`config.mk`:
```
export PLATFORM = ihp-sg13g2
export DESIGN_NAME = rvga_debug_tracer_flat
export DESIGN_NICKNAME = d
export VERILOG_FILES = /design/src/rtl/rvga_debug_tracer_if.sv /design/src/rtl/rvga_debug_tracer.sv /design/src/flat_wrapper.sv
export SDC_FILE = /design/constraint.sdc
export NUM_CORES = 1
export LEC_CHECK = 0
export ABC_AREA = 1
export BUFFER_PORTS_ARGS = -buffer_cell sg13g2_buf_2
export CAP_MARGIN = 10
export CORE_UTILIZATION = 30
export DETAILED_ROUTE_END_ITERATION = 12
export PLACE_DENSITY_LB_ADDON = 0.3
export SYNTH_ARGS = -nofsm -noshare
export SYNTH_HDL_FRONTEND = slang
export SYNTH_SLANG_ARGS = --single-unit
```
`constraint.sdc`:
```
create_clock -name clk -period 3.6 [get_ports clk]
set_input_delay 0.72 -clock clk [delete_from_list [all_inputs] [get_ports clk]]
set_output_delay 0.72 -clock clk [all_outputs]
set_load 0.05 [all_outputs]
```
`src/rtl/rvga_debug_tracer_if.sv`:
```
// Decode debug bus field widths and the interface carrying one decoded-instruction record.
// Producer drives modport o; tracer and other observers use modport i.
package rvga_dbg_pkg;
  localparam int OPC_W   = 7;
  localparam int ITYPE_W = 3;
  localparam int BROP_W  = 3;
  localparam int LDOP_W  = 3;
  localparam int STROP_W = 2;
  localparam int ARTOP_W = 4;
  localparam int ENTRY_W = OPC_W + ITYPE_W + BROP_W + LDOP_W + STROP_W + ARTOP_W;
endpackage

interface rvga_debugbus_if;
  import rvga_dbg_pkg::*;
  logic [OPC_W-1:0]   opcode;
  logic [ITYPE_W-1:0] inst_type;
  logic [BROP_W-1:0]  brop;
  logic [LDOP_W-1:0]  ldop;
  logic [STROP_W-1:0] strop;
  logic [ARTOP_W-1:0] artop;

  modport i (input  opcode, inst_type, brop, ldop, strop, artop);
  modport o (output opcode, inst_type, brop, ldop, strop, artop);
endinterface

```
`src/rtl/rvga_debug_tracer.sv`:
```
// Decode trace FIFO with per-class counters; a push is visible at the head one cycle later.
// Full FIFO drops captures (sticky overflow + drop count) unless the head pops in the same cycle.
module rvga_debug_tracer
  import rvga_dbg_pkg::*;
#(
  parameter int DEPTH = 16,
  parameter int CNT_W = 32
) (
  input  logic                     clk,
  input  logic                     rst_n,
  rvga_debugbus_if.i               dbg,
  input  logic                     dbg_valid_i,
  input  logic                     freeze_i,
  input  logic                     clear_i,
  output logic                     trace_valid_o,
  input  logic                     trace_ready_i,
  output logic [ENTRY_W-1:0]       trace_data_o,
  output logic [$clog2(DEPTH):0]   count_o,
  output logic [CNT_W-1:0]         br_cnt_o,
  output logic [CNT_W-1:0]         ld_cnt_o,
  output logic [CNT_W-1:0]         st_cnt_o,
  output logic [CNT_W-1:0]         alu_cnt_o,
  output logic [CNT_W-1:0]         drop_cnt_o,
  output logic                     overflow_o
);
  localparam int AW = $clog2(DEPTH);
  localparam logic [AW:0]      FULL_CNT = DEPTH[AW:0];
  localparam logic [AW:0]      PTR_ONE  = 1;
  localparam logic [CNT_W-1:0] CNT_ONE  = 1;

  logic [ENTRY_W-1:0] mem [DEPTH];
  logic [AW:0]        wr_ptr, rd_ptr;
  logic [ENTRY_W-1:0] entry;
  logic               full, pop, cap, push, drop;
  logic               is_br, is_ld, is_st, is_alu;

  function automatic logic [CNT_W-1:0] sat_inc(input logic [CNT_W-1:0] v);
    return (&v) ? v : v + CNT_ONE;
  endfunction

  assign entry = {dbg.opcode, dbg.inst_type, dbg.brop, dbg.ldop, dbg.strop, dbg.artop};

  // Extra pointer MSB separates full from empty; wrap is plain binary rollover.
  assign count_o       = wr_ptr - rd_ptr;
  assign full          = (count_o == FULL_CNT);
  assign trace_valid_o = (count_o != '0);
  assign trace_data_o  = mem[rd_ptr[AW-1:0]];

  assign pop  = trace_valid_o & trace_ready_i;
  assign cap  = dbg_valid_i & ~freeze_i & ~clear_i;
  assign push = cap & (~full | pop);
  assign drop = cap & full & ~pop;

  assign is_br  = (dbg.opcode == 7'b1100011);
  assign is_ld  = (dbg.opcode == 7'b0000011);
  assign is_st  = (dbg.opcode == 7'b0100011);
  assign is_alu = (dbg.opcode == 7'b0110011) || (dbg.opcode == 7'b0010011);

  always_ff @(posedge clk or negedge rst_n) begin
    if (!rst_n) begin
      for (int i = 0; i < DEPTH; i++) mem[i] <= '0;
    end else if (push) begin
      mem[wr_ptr[AW-1:0]] <= entry;
    end
  end

  always_ff @(posedge clk or negedge rst_n) begin
    if (!rst_n) begin
      wr_ptr     <= '0;
      rd_ptr     <= '0;
      br_cnt_o   <= '0;
      ld_cnt_o   <= '0;
      st_cnt_o   <= '0;
      alu_cnt_o  <= '0;
      drop_cnt_o <= '0;
      overflow_o <= 1'b0;
    end else if (clear_i) begin
      wr_ptr     <= '0;
      rd_ptr     <= '0;
      br_cnt_o   <= '0;
      ld_cnt_o   <= '0;
      st_cnt_o   <= '0;
      alu_cnt_o  <= '0;
      drop_cnt_o <= '0;
      overflow_o <= 1'b0;
    end else begin
      if (push) wr_ptr <= wr_ptr + PTR_ONE;
      if (pop)  rd_ptr <= rd_ptr + PTR_ONE;
      // Class counters track every accepted capture, dropped or not.
      if (cap && is_br)  br_cnt_o  <= sat_inc(br_cnt_o);
      if (cap && is_ld)  ld_cnt_o  <= sat_inc(ld_cnt_o);
      if (cap && is_st)  st_cnt_o  <= sat_inc(st_cnt_o);
      if (cap && is_alu) alu_cnt_o <= sat_inc(alu_cnt_o);
      if (drop) begin
        drop_cnt_o <= sat_inc(drop_cnt_o);
        overflow_o <= 1'b1;
      end
    end
  end
endmodule

```
`src/flat_wrapper.sv`:
```
// flat-port wrapper written by rule: the top's interface ports become plain ports
module rvga_debug_tracer_flat import rvga_dbg_pkg::*;
#(
  parameter int DEPTH = 16,
  parameter int CNT_W = 32
)
  (clk, rst_n, dbg_valid_i, freeze_i, clear_i, trace_valid_o, trace_ready_i, trace_data_o, count_o, br_cnt_o, ld_cnt_o, st_cnt_o, alu_cnt_o, drop_cnt_o, overflow_o, dbg_opcode, dbg_inst_type, dbg_brop, dbg_ldop, dbg_strop, dbg_artop);
  rvga_debugbus_if dbg_i ();
  input  logic clk;
  input  logic rst_n;
  input  logic dbg_valid_i;
  input  logic freeze_i;
  input  logic clear_i;
  output logic trace_valid_o;
  input  logic trace_ready_i;
  output logic [ENTRY_W-1:0] trace_data_o;
  output logic [$clog2(DEPTH):0] count_o;
  output logic [CNT_W-1:0] br_cnt_o;
  output logic [CNT_W-1:0] ld_cnt_o;
  output logic [CNT_W-1:0] st_cnt_o;
  output logic [CNT_W-1:0] alu_cnt_o;
  output logic [CNT_W-1:0] drop_cnt_o;
  output logic overflow_o;
  input wire logic [$bits(dbg_i.opcode)-1:0] dbg_opcode;
  input wire logic [$bits(dbg_i.inst_type)-1:0] dbg_inst_type;
  input wire logic [$bits(dbg_i.brop)-1:0] dbg_brop;
  input wire logic [$bits(dbg_i.ldop)-1:0] dbg_ldop;
  input wire logic [$bits(dbg_i.strop)-1:0] dbg_strop;
  input wire logic [$bits(dbg_i.artop)-1:0] dbg_artop;
  assign dbg_i.opcode = dbg_opcode;
  assign dbg_i.inst_type = dbg_inst_type;
  assign dbg_i.brop = dbg_brop;
  assign dbg_i.ldop = dbg_ldop;
  assign dbg_i.strop = dbg_strop;
  assign dbg_i.artop = dbg_artop;
  rvga_debug_tracer #(.DEPTH(DEPTH), .CNT_W(CNT_W)) u_core (.clk(clk), .rst_n(rst_n), .dbg(dbg_i), .dbg_valid_i(dbg_valid_i), .freeze_i(freeze_i), .clear_i(clear_i), .trace_valid_o(trace_valid_o), .trace_ready_i(trace_ready_i), .trace_data_o(trace_data_o), .count_o(count_o), .br_cnt_o(br_cnt_o), .ld_cnt_o(ld_cnt_o), .st_cnt_o(st_cnt_o), .alu_cnt_o(alu_cnt_o), .drop_cnt_o(drop_cnt_o), .overflow_o(overflow_o));
endmodule
```
==> reports/qor.csv, run 1 <==
metric;value;unit
path_class;reg2reg;
switchingPower;2940;uW
initial_core_util;0.3025;
worstPathArrival;3.53;ns
pwr-share-comb;0.088;
place_inst;3408;
core.rowCount;104;
fin_nets;3528;
hold_class;reg2reg;
antenna_found_initial;0;
netlist_area;47030;um^2
grt-ovfl-total;0;
wl_per_cell;31.66;um
root_buffer;buf_16;
synthCells;3044;
leakage;6.585;uW
hold_violations;0;
cts_max_path_buffers;3;
period_needed;3.306;ns
rr_startpoint;u_core.br_cnt_o[0]$_DFFE_PN0P_;
grt_util_metal2;0.1638;
violations;max-fanout violations;
critPathLaunch;u_core.br_cnt_o[0]$_DFFE_PN0P_;
io_buffers;216;
ant_nets;0;
fin_crit_sh;0.9185;
vias_per_cell;6.301;
ys_seq_elements;523;
cts_max_level;4;
fin_util;0.3498;
multi_input_area;18410;um^2
ys_warn_count;1;
slew_viol_final;0;
synthMostInstantiatedCell;nand2_1;
grt_pass1_wl;167700;um
dpl.hpwl;84570;um
drive_gt1_frac;0.1235;
grt_pass1_vias;23200;
grt.busiest_layer;Metal2;
p_total;15460;uW
dr_total_vias;22140;
postCtsHoldBufs;0;
powerDensity;284.2;nW/um^2
drtIter0Drc;798;
syn-num-nets;3072;
p_clk_frac;0.379;
swShare;0.1902;
syn_avg_cell_area;15.45;um^2
synth_commonest_cells;nand2_1 (640), dfrbpq_1 (523), o21ai_1 (433);
skew;0.01238;ns
ioPinCount;217;
vdd_drop_max;11460;uV
syn2layout_area_growth;15.66;%
drv_fanout;1;
cts_tree;built;
worstMarginPinSlew;0.6058;ns
cp_max_fo;8;
drc;0;
fillers;10060;
ys_seq_area_frac;0.5448;
netlist.area_leader.share;0.5448;
grt.total_usage;0.07687;
cts_made_buffers;83;
start_kind;flip-flop;
relSlewSlack;0.7584;
first_pass_iters;5;
ys_top_cells_by_area;dfrbpq_1 (54%), nand2_1 (9.9%), o21ai_1 (8.4%);
final_area;54400;um^2
die_area;185700;um^2
placed_cell_area;49890;um^2
grt_max_degree;17;
end_kind;flip-flop;
hp-start;u_core.mem[257]$_DFFE_PN0P_;
tap_cells;0;
antenna_cells;0;
ys_types;32;
die_y;430.9;um
setup_viol;0;
outcome;finished, violations left;
timing.fmax;0.3024;GHz
place_congestion;0.5506;
die_w;430.9;um
seq_power_share;0.533;
synth_flop_cell;dfrbpq_1;
wl;111200;um
clk_latency;0.34;ns
use_metal3;0.1442;
register_area;25620;um^2
core_area;155500;um^2
cts_sinks;523;
cap_violations;0;
internal_power;12510;uW
final_cells;3513;
required;3.82;ns
cts.clk_slew.worst_paths;0.03;ns
setup_ws;0.2935;ns
synth_top_cell_by_area;dfrbpq_1;
dpl_worst_slack;0.1851;ns
grt_use_metal4;0.0001569;
-- path summary, 6_finish.rpt --
path                                              endpoint  slack [ns]  depth (start not counted)
setup / recovery           u_core.br_cnt_o[22]$_DFFE_PN0P_        0.29                         25
min in group asynchronous     u_core.rd_ptr[1]$_DFFE_PN0P_        0.72                          1
setup reg to reg           u_core.br_cnt_o[22]$_DFFE_PN0P_        0.29                         25
max in group asynchronous  u_core.st_cnt_o[13]$_DFFE_PN0P_        1.89                          5
hold reg to reg                u_core.mem[257]$_DFFE_PN0P_        0.28                          2
hold / removal                 u_core.mem[257]$_DFFE_PN0P_        0.28                          2
-- power by group through the flow --
stage	Sequential [uW]	Clock [uW]	Combinational, uW
floorplan	8290	0	824
global placement	8300	0	1370
detailed placement	8300	0	1370
CTS	8240	5890	1370
global route	8250	6110	1500
finish	8240	5860	1360
-- routing by layer --
layer | routed length, um | share of wire
Metal5 | 27 | 0.00024
Metal4 | 1640 | 0.015
Metal3 | 56760 | 0.51
Metal2 | 52810 | 0.47
-- repair_timing --
item                                    in CTS  in global routing
setup buffers                                0                  7
endpoints found under the setup margin       0                 54
resized for setup                            0                  4
hold endpoints to repair                     0                  0
-- metrics by stage --
| step | setup TNS (ns) | hold slack (ns) |
|---|---|---|
| floorplan | 0 | 0.2657 |
| global placement | 0 | 0.2749 |
| detailed placement | 0 | 0.2784 |
| CTS | 0 | 0.2866 |
| global route | -0.003980 | 0.2962 |
| finish | 0 | 0.2839 |
-- cell usage in the layout, fill, tap and decap left out, types with 16 or more instances in the layout --
| cell type | instances |
|---|---|
| nor2_1 | 195 |
| a21oi_1 | 85 |
| nand2b_1 | 107 |
| a221oi_1 | 36 |
| buf_1 | 375 |
| nand2_2 | 53 |
| buf_2 | 246 |
| dfrbpq_1 | 523 |
| xnor2_1 | 21 |
| o21ai_1 | 433 |
| nand3_1 | 261 |
| nand4_1 | 40 |
| nor2b_1 | 24 |
| nand2_1 | 639 |
| nor3_2 | 16 |
| nor3_1 | 110 |
| buf_16 | 98 |
| a22oi_1 | 26 |
| inv_1 | 165 |
-- logic make-up after synthesis --
family / count (synthesis) / synth area share
buffers and inverters: 420 / 0.06377
xor gates and xnor gates: 36 / 0.01111
and+or+nand+nor: 1476 / 0.2602
AOI/OAI and AO/OA: 583 / 0.1178
DFF: 523 / 0.5448
muxes: 6 / 0.002315
-- state kept, by name (all words and copies together) (netlist names) --
name / flops
u_core.ld_cnt_o: 32
u_core.br_cnt_o: 32
u_core.st_cnt_o: 32
u_core.mem: 352
u_core.overflow_o: 1
u_core.drop_cnt_o: 32
u_core.alu_cnt_o: 32
u_core.rd_ptr: 5
u_core.wr_ptr: 5
-- area by class of cell --
type                            instances  area share
Multi-Input combinational cell       2101      0.3385
Inverter                              166     0.01664
Sequential cell                       523      0.4710
Timing Repair Buffer                  625     0.09213
Clock buffer                           98     0.08172
-- critical path, cell delays in order (launching register included) --
cell and delay [ns]:
dfrbpq_1 0.22, nand2_1 0.11, nor2b_2 0.08, nand2_1 0.10, nor2b_2 0.08, nand2_1 0.10, nor2b_2 0.08, nand2_1 0.10
nor2b_2 0.11, nand4_1 0.11, buf_2 0.12, nor3_2 0.14, nand4_1 0.17, nor3_2 0.17, nand4_1 0.22, nor3_2 0.19
nand4_1 0.14, buf_2 0.12, nor3_2 0.14, nand3_1 0.14, nand2_2 0.11, buf_1 0.15, buf_1 0.16, nor2_1 0.06
nor2_1 0.06, nor2_1 0.03
No activity file was read; power rests on OpenSTA's default activity.
==> run 2, diff against run 1 <==
==> constraint.sdc (replaced) <==
create_clock -name clk -period 3.6 [get_ports clk]
set_input_delay 0.54 -clock clk [delete_from_list [all_inputs] [get_ports clk]]
set_output_delay 0.54 -clock clk [all_outputs]
set_load 0.05 [all_outputs]
==> run 2 against run 1 <==
  * The run still ends with max-fanout violations unresolved
  * Worst hold slack worse by 0.0013 ns
  * Final cell count is 0.43% higher
  * Die area did not move
  * Clock skew is 0.0010 ns lower
  * Flip-flop and latch count is the same
  * Core utilization increased by 0.061 points
==> reports/qor.csv, run 2 (synthesis results as in run 1) <==
metric;value;unit;change
pwr-share-comb;0.088;;about the same
skew;0.01134;ns;-0.001041 ns
multi_input_area;18410;um^2;unchanged
grt_pass1_vias;23260;;+0.28%
place_congestion;0.5485;;-0.38%
r2r_slack;0.27;ns;-0.02 ns
rr_startpoint;u_core.br_cnt_o[0]$_DFFE_PN0P_;;
metal4_length;1326;um;-19%
required;3.82;ns;about the same
drc;0;;unchanged
drv_fanout;1;;unchanged
vdd_drop_max;9143;uV;-20%
seq_power_share;0.533;;about the same
cap_violations;0;;unchanged
antenna_found_initial;0;;unchanged
fin_util;0.3504;;+0.0006070
register_area;25620;um^2;unchanged
grt.total_usage;0.07712;;+0.0002514
routed.top_layer;Metal5;;
core_area;155500;um^2;unchanged
path_class;reg2reg;;
hold_violations;0;;unchanged
syn2layout_area_growth;15.86;%;
top_register;u_core.mem;;
timing.fmax;0.3005;GHz;-0.63%
grt_pass1_wl;167800;um;+0.12%
violations;max-fanout violations;;
period_needed;3.328;ns;+0.02106 ns
fin_nets;3543;;+0.43%
wl;111700;um;+0.42%
cts.clk_slew.worst_paths;0.03;ns;about the same
cts_sinks;523;;unchanged
internal_power;12520;uW;about the same
hold_class;reg2reg;;
hp-start;u_core.mem[336]$_DFFE_PN0P_;;
largest_reg_flops;352;;unchanged
dpl_worst_slack;0.2409;ns;+0.05580 ns
cts_made_buffers;83;;unchanged
setup_ws;0.2725;ns;-0.02106 ns
io_buffers;216;;unchanged
final_common_cell;nand2_1;;
critPathLaunch;u_core.br_cnt_o[0]$_DFFE_PN0P_;;
cp_max_fo;7;;-1
slowest_stage;dfrbpq_1;;
cts_tree;built;;
outcome;finished, violations left;;
wl_metal3;56750;um;about the same
crit_buf_inv;2;;-2
cp_slowest_stage_delay;0.22;ns;about the same
die_y;430.9;um;unchanged
initial_core_util;0.3025;;unchanged
grt-ovfl-total;0;;unchanged
first_pass_iters;6;;+1
tap_cells;0;;unchanged
powerDensity;283.8;nW/um^2;-0.16%
place_inst;3418;;+0.29%
switchingPower;2941;uW;about the same
fin_crit_sh;0.9243;;+0.005849
clk_latency;0.34;ns;about the same
swShare;0.1902;;about the same
start_kind;flip-flop;;
drtIter0Drc;1070;;+34%
crit_chain;nand2_1, nor2b_2, nand2_1, nor2b_2, nand2_1, nor2b_2, nand2_1, nor2b_2, nand4_1, nor3_2, nand4_1, nor3_2, nand4_1, nor3_2, nand4_1, nor3_2, nand3_1, nand2_2, buf_1, buf_1, nor2_1, nor2_1, nor2_1;;
wl_per_cell;31.66;um;about the same
vias_per_cell;6.302;;about the same
grt_max_degree;17;;unchanged
leakage;6.578;uW;-0.11%
drive_gt1_frac;0.1199;;-0.003643
dpl.hpwl;84430;um;-0.17%
ioPinCount;217;;unchanged
cts_max_path_buffers;3;;unchanged
wl_metal2;53610;um;+1.5%
core.rowCount;104;;unchanged
slew_viol_final;0;;unchanged
final_cells;3528;;+0.43%
antenna_cells;0;;unchanged
relSlewSlack;0.7060;;-0.05242
cp_top_family;simple AND/OR/NAND/NOR gates;;
worstPathArrival;3.55;ns;+0.02 ns
setup_viol;0;;unchanged
dr_total_vias;22230;;+0.44%
end_kind;flip-flop;;
cts_max_level;4;;unchanged
root_buffer;buf_16;;
worstMarginPinSlew;0.7372;ns;+0.1314 ns
die_w;430.9;um;unchanged
final_cell_mix;nand2_1 (639), dfrbpq_1 (523), o21ai_1 (433), buf_1 (401), nand3_1 (261);;
ant_nets;0;;unchanged
die_area;185700;um^2;unchanged
fillers;10060;;+0.070%
p_clk_frac;0.379;;about the same
-- run 2: cell count changes in the layout (fill, tap and decap cells not counted) --
| cell | before | now |
|---|---|---|
| buf_4 | 4 | 5 |
| buf_1 | 375 | 401 |
| buf_2 | 246 | 234 |
-- run 2: power groups by stage --
stage	combinational, uW	sequential [uW]	clock [uW]
floorplan	824	8290	0
global placement	1360	8300	0
detailed placement	1360	8310	0
CTS	1370	8240	5920
global route	1500	8250	6150
finish	1360	8240	5860
-- run 2: area by class of cell --
| cell class | count | share of cell area |
|---|---|---|
| clock buffer | 98 | 0.08158 |
| inverter | 166 | 0.01662 |
| multi-input combinational | 2101 | 0.3379 |
| timing repair buffer | 640 | 0.09370 |
| sequential | 523 | 0.4702 |
-- run 2: path summary, 6_finish.rpt --
path | end | depth (start not counted)
max | u_core.br_cnt_o[17]$_DFFE_PN0P_ | 23
min | u_core.mem[336]$_DFFE_PN0P_ | 2
min reg2reg | u_core.mem[336]$_DFFE_PN0P_ | 2
max reg2reg | u_core.br_cnt_o[17]$_DFFE_PN0P_ | 23
max in group asynchronous | u_core.mem[160]$_DFFE_PN0P_ | 5
min in group asynchronous | u_core.alu_cnt_o[10]$_DFFE_PN0P_ | 2
-- run 2: metrics by stage --
step                total power (uW)  setup TNS [ns]  hold WS [ns]  area (um^2)
finish                         15460               0        0.2826        54490
global route                   15900        -0.08981        0.2970        54490
CTS                            15530               0        0.2862        54390
detailed placement              9669               0        0.2785        49950
global placement                9665               0        0.2752        49950
floorplan                       9116               0        0.2657        47030
-- run 2: tightest hold or removal path, cell delays in order, from the launching register on --
cell      delay [ns]
dfrbpq_1        0.17
nand2_1         0.04
o21ai_1         0.04
-- run 2: per-layer routing --
metal	global-route usage	vias to the layer above
Metal1	-	11470
Metal2	0.1664	10530
Metal3	0.1430	228
Metal4	0.0003139	2
Metal5	0	-
-- run 2: what timing repair did --
item	CTS	global route
hold buffers	0	0
setup endpoints to repair	0	46
endpoints found under the hold margin	0	0
setup buffers	0	12
resized for setup	0	4
==> run 3, diff against run 2 <==
- ABC_AREA: 1 -> 0
==> run 3 against run 2 <==
  * Largest power group unchanged
  * Core utilization fell by 1.2 points
  * Critical endpoint is now trace_data_o[13]
  * Final area fell by 3.4%
  * Synthesized cell count fell by 33%
  * Non-clock buffer count fell by 152
  * Largest cell class unchanged
  * The flow still finishes with violations (max-fanout violations)
  * Clock skew fell by 0.0032 ns
  * Clock-buffer cell count did not move
  * Critical path depth fell by 16
  * Maximum frequency rose by 5.2%
  * Power rose by 2.1%
==> reports/qor.csv, run 3 <==
metric;value;unit;change
syn-num-nets;2053;;-33%
ys_types;36;;+13%
initial_core_util;0.3021;;-0.0004036
wl_per_cell;40.75;um;+29%
hold_class;reg2reg;;
synth_top_cell_by_area;dfrbpq_1;;
drc;0;;unchanged
core_area;155300;um^2;-0.12%
path_class;reg2out;;
worstMarginPinSlew;0.7385;ns;+0.001255 ns
slew_viol_final;0;;unchanged
vias_per_cell;6.910;;+9.6%
cts_made_buffers;83;;unchanged
drive_gt1_frac;0.1477;;+0.02781
syn_avg_cell_area;23.17;um^2;+50%
leakage;6.784;uW;+3.1%
holdPathStages;2;;unchanged
outcome;finished, violations left;;
top_register;u_core.mem;;
io_buffers;216;;unchanged
multi_input_area;18410;um^2;about the same
powerDensity;300.0;nW/um^2;+5.7%
largest_reg_flops;352;;unchanged
grt_pass1_wl;142500;um;-15%
synth_flop_cell;dfrbpq_1;;
grt_util_metal2;0.1578;;-0.008593
final_common_cell;dfrbpq_1;;
skew;0.008158;ns;-0.003184 ns
use_metal3;0.1125;;-0.03042
ys_seq_elements;523;;unchanged
timing.fmax;0.3161;GHz;+5.2%
period_needed;3.164;ns;-0.1639 ns
die_area;185300;um^2;-0.23%
antenna_found_initial;0;;unchanged
grt_use_metal4;0.00009001;;-0.0002239
crit_chain;buf_2, buf_1, buf_1, buf_1, mux4_1, mux4_1, buf_2;;
fin_nets;2371;;-33%
clk_latency;0.34;ns;about the same
cts_setup_buffers;0;;unchanged
ioPinCount;217;;unchanged
grt-ovfl-total;0;;unchanged
setup_viol;0;;unchanged
grt_pass1_vias;17820;;-23%
ys_warn_count;1;;unchanged
grt.busiest_layer;Metal2;;
drtIter0Drc;741;;-31%
cp_max_fo;8;;+1
ys_top_cells_by_area;dfrbpq_1 (55%), mux2_1 (14%), mux4_1 (8.9%);;
fin_setup_tns;0;ns;unchanged
final_cell_mix;dfrbpq_1 (523), mux2_1 (366), buf_1 (258), buf_2 (229), nor2_1 (155);;
cts_sinks;523;;unchanged
fin_crit_sh;0.8788;;-0.04552
relSlewSlack;0.7055;;about the same
required;3.06;ns;-0.76 ns
hold_violations;0;;unchanged
die_w;430.4;um;-0.12%
fillers;9518;;-5.4%
crit_buf_inv;5;;+3
start_kind;flip-flop;;
netlist.area_leader.share;0.5462;;+0.001379
cap_violations;0;;unchanged
syn2layout_area_growth;12.18;%;
core.rowCount;104;;unchanged
wl;96020;um;-14%
vdd_drop_max;5449;uV;-40%
violations;max-fanout violations;;
cts_max_level;4;;unchanged
end_kind;output port;;
register_area;25620;um^2;unchanged
crit_top_cell;buf_1;;
dpl.hpwl;71840;um;-15%
ys_seq_area_frac;0.5462;;+0.001379
drv_fanout;1;;unchanged
synthMostInstantiatedCell;dfrbpq_1;;
grt.total_usage;0.06670;;-0.01042
slowest_stage;buf_1;;
cts_max_path_buffers;3;;unchanged
tap_cells;0;;unchanged
rsz0062_at_grt;no;;
worstPathArrival;2.62;ns;-0.93 ns
synthCells;2025;;-33%
postCtsHoldBufs;0;;unchanged
ant_nets;0;;unchanged
place_congestion;0.5401;;-1.5%
cts.clk_slew.worst_paths;0.03;ns;about the same
netlist_area;46910;um^2;-0.25%
reg2reg_depth;11;;-52%
antenna_cells;0;;unchanged
cp.depth;7;;-70%
grt_max_degree;17;;unchanged
die_y;430.4;um;-0.12%
first_pass_iters;4;;-2
cts_tree;built;;
dr_total_vias;16280;;-27%
synth_commonest_cells;dfrbpq_1 (523), mux2_1 (366), nor2_1 (155);;
postCtsResizedCells;0;;unchanged
cp_slowest_stage_delay;0.38;ns;+0.16 ns
root_buffer;buf_16;;
p_total;15790;uW;+2.1%
cp_top_family;buffers and inverters;;
==> run 3: cell count changes after synthesis, sizes merged, moves of 41 or more <==
cell    delta
a21oi     -41
inv      -133
mux2     +360
mux4     +110
nand2    -634
nand2b    -97
nand3    -182
nor2      -41
nor3      -92
o21ai    -400
xor2      +61
==> run 3: final timing paths <==
path	from	endpoint	slack [ns]
hold reg to reg	u_core.overflow_o$_DFFE_PN0P_	u_core.overflow_o$_DFFE_PN0P_	0.29
hold / removal	u_core.overflow_o$_DFFE_PN0P_	u_core.overflow_o$_DFFE_PN0P_	0.29
min in group asynchronous	rst_n	u_core.mem[27]$_DFFE_PN0P_	0.43
max in group asynchronous	rst_n	u_core.mem[242]$_DFFE_PN0P_	2.05
setup / recovery	u_core.rd_ptr[0]$_DFFE_PN0P_	trace_data_o[13]	0.44
setup reg to reg	u_core.wr_ptr[1]$_DFFE_PN0P_	u_core.mem[70]$_DFFE_PN0P_	0.83
==> run 3: area by class of cell <==
class                           instances  area share
Multi-Input combinational cell       1214      0.3497
Sequential cell                       523      0.4869
Inverter                               33    0.003413
Timing Repair Buffer                  488     0.07551
Clock buffer                           98     0.08447
==> run 3: metal layers <==
layer | wire [um] | share of wire
Metal5 | 7 | 0.000073
Metal4 | 780 | 0.0081
Metal3 | 44150 | 0.46
Metal2 | 51080 | 0.53
==> run 3: through the flow <==
step / util / std cells / hold WS, ns / setup slack, ns / cell area [um^2]
2_1_floorplan: - / 2025 / 0.2987 / 1.681 / 46910
6_report: 0.3389 / 2356 / 0.2896 / 0.4363 / 52620
3_5_place_dp: 0.3102 / 2258 / 0.2873 / 0.7094 / 48180
3_3_place_gp: 0.3102 / 2258 / 0.2840 / 0.7329 / 48180
5_1_grt: 0.3389 / 2356 / 0.2977 / 0.1937 / 52620
4_1_cts: 0.3389 / 2356 / 0.2940 / 0.3224 / 52620
==> run 3: kinds of logic (layout without fill, tap and decap cells) <==
kind of cell,after synthesis,after routing,synth area share
xor+xnor,117,117,0.03620
buf+inv,288,619,0.06146
flops,523,523,0.5462
compound gates,95,95,0.02027
simple gates,526,526,0.1050
mux,476,476,0.2309
==> run 3: tightest hold or removal path: stages, from the launching register on <==
cell and delay [ns]:
dfrbpq_1 0.17, inv_1 0.03, a21oi_1 0.05
==> run 3: where the power goes <==
group / internal [uW] / switching [uW] / total (uW)
clock network: 3950 / 1890 / 5840
registers: 8210 / 93.8 / 8300
logic: 867 / 778 / 1650
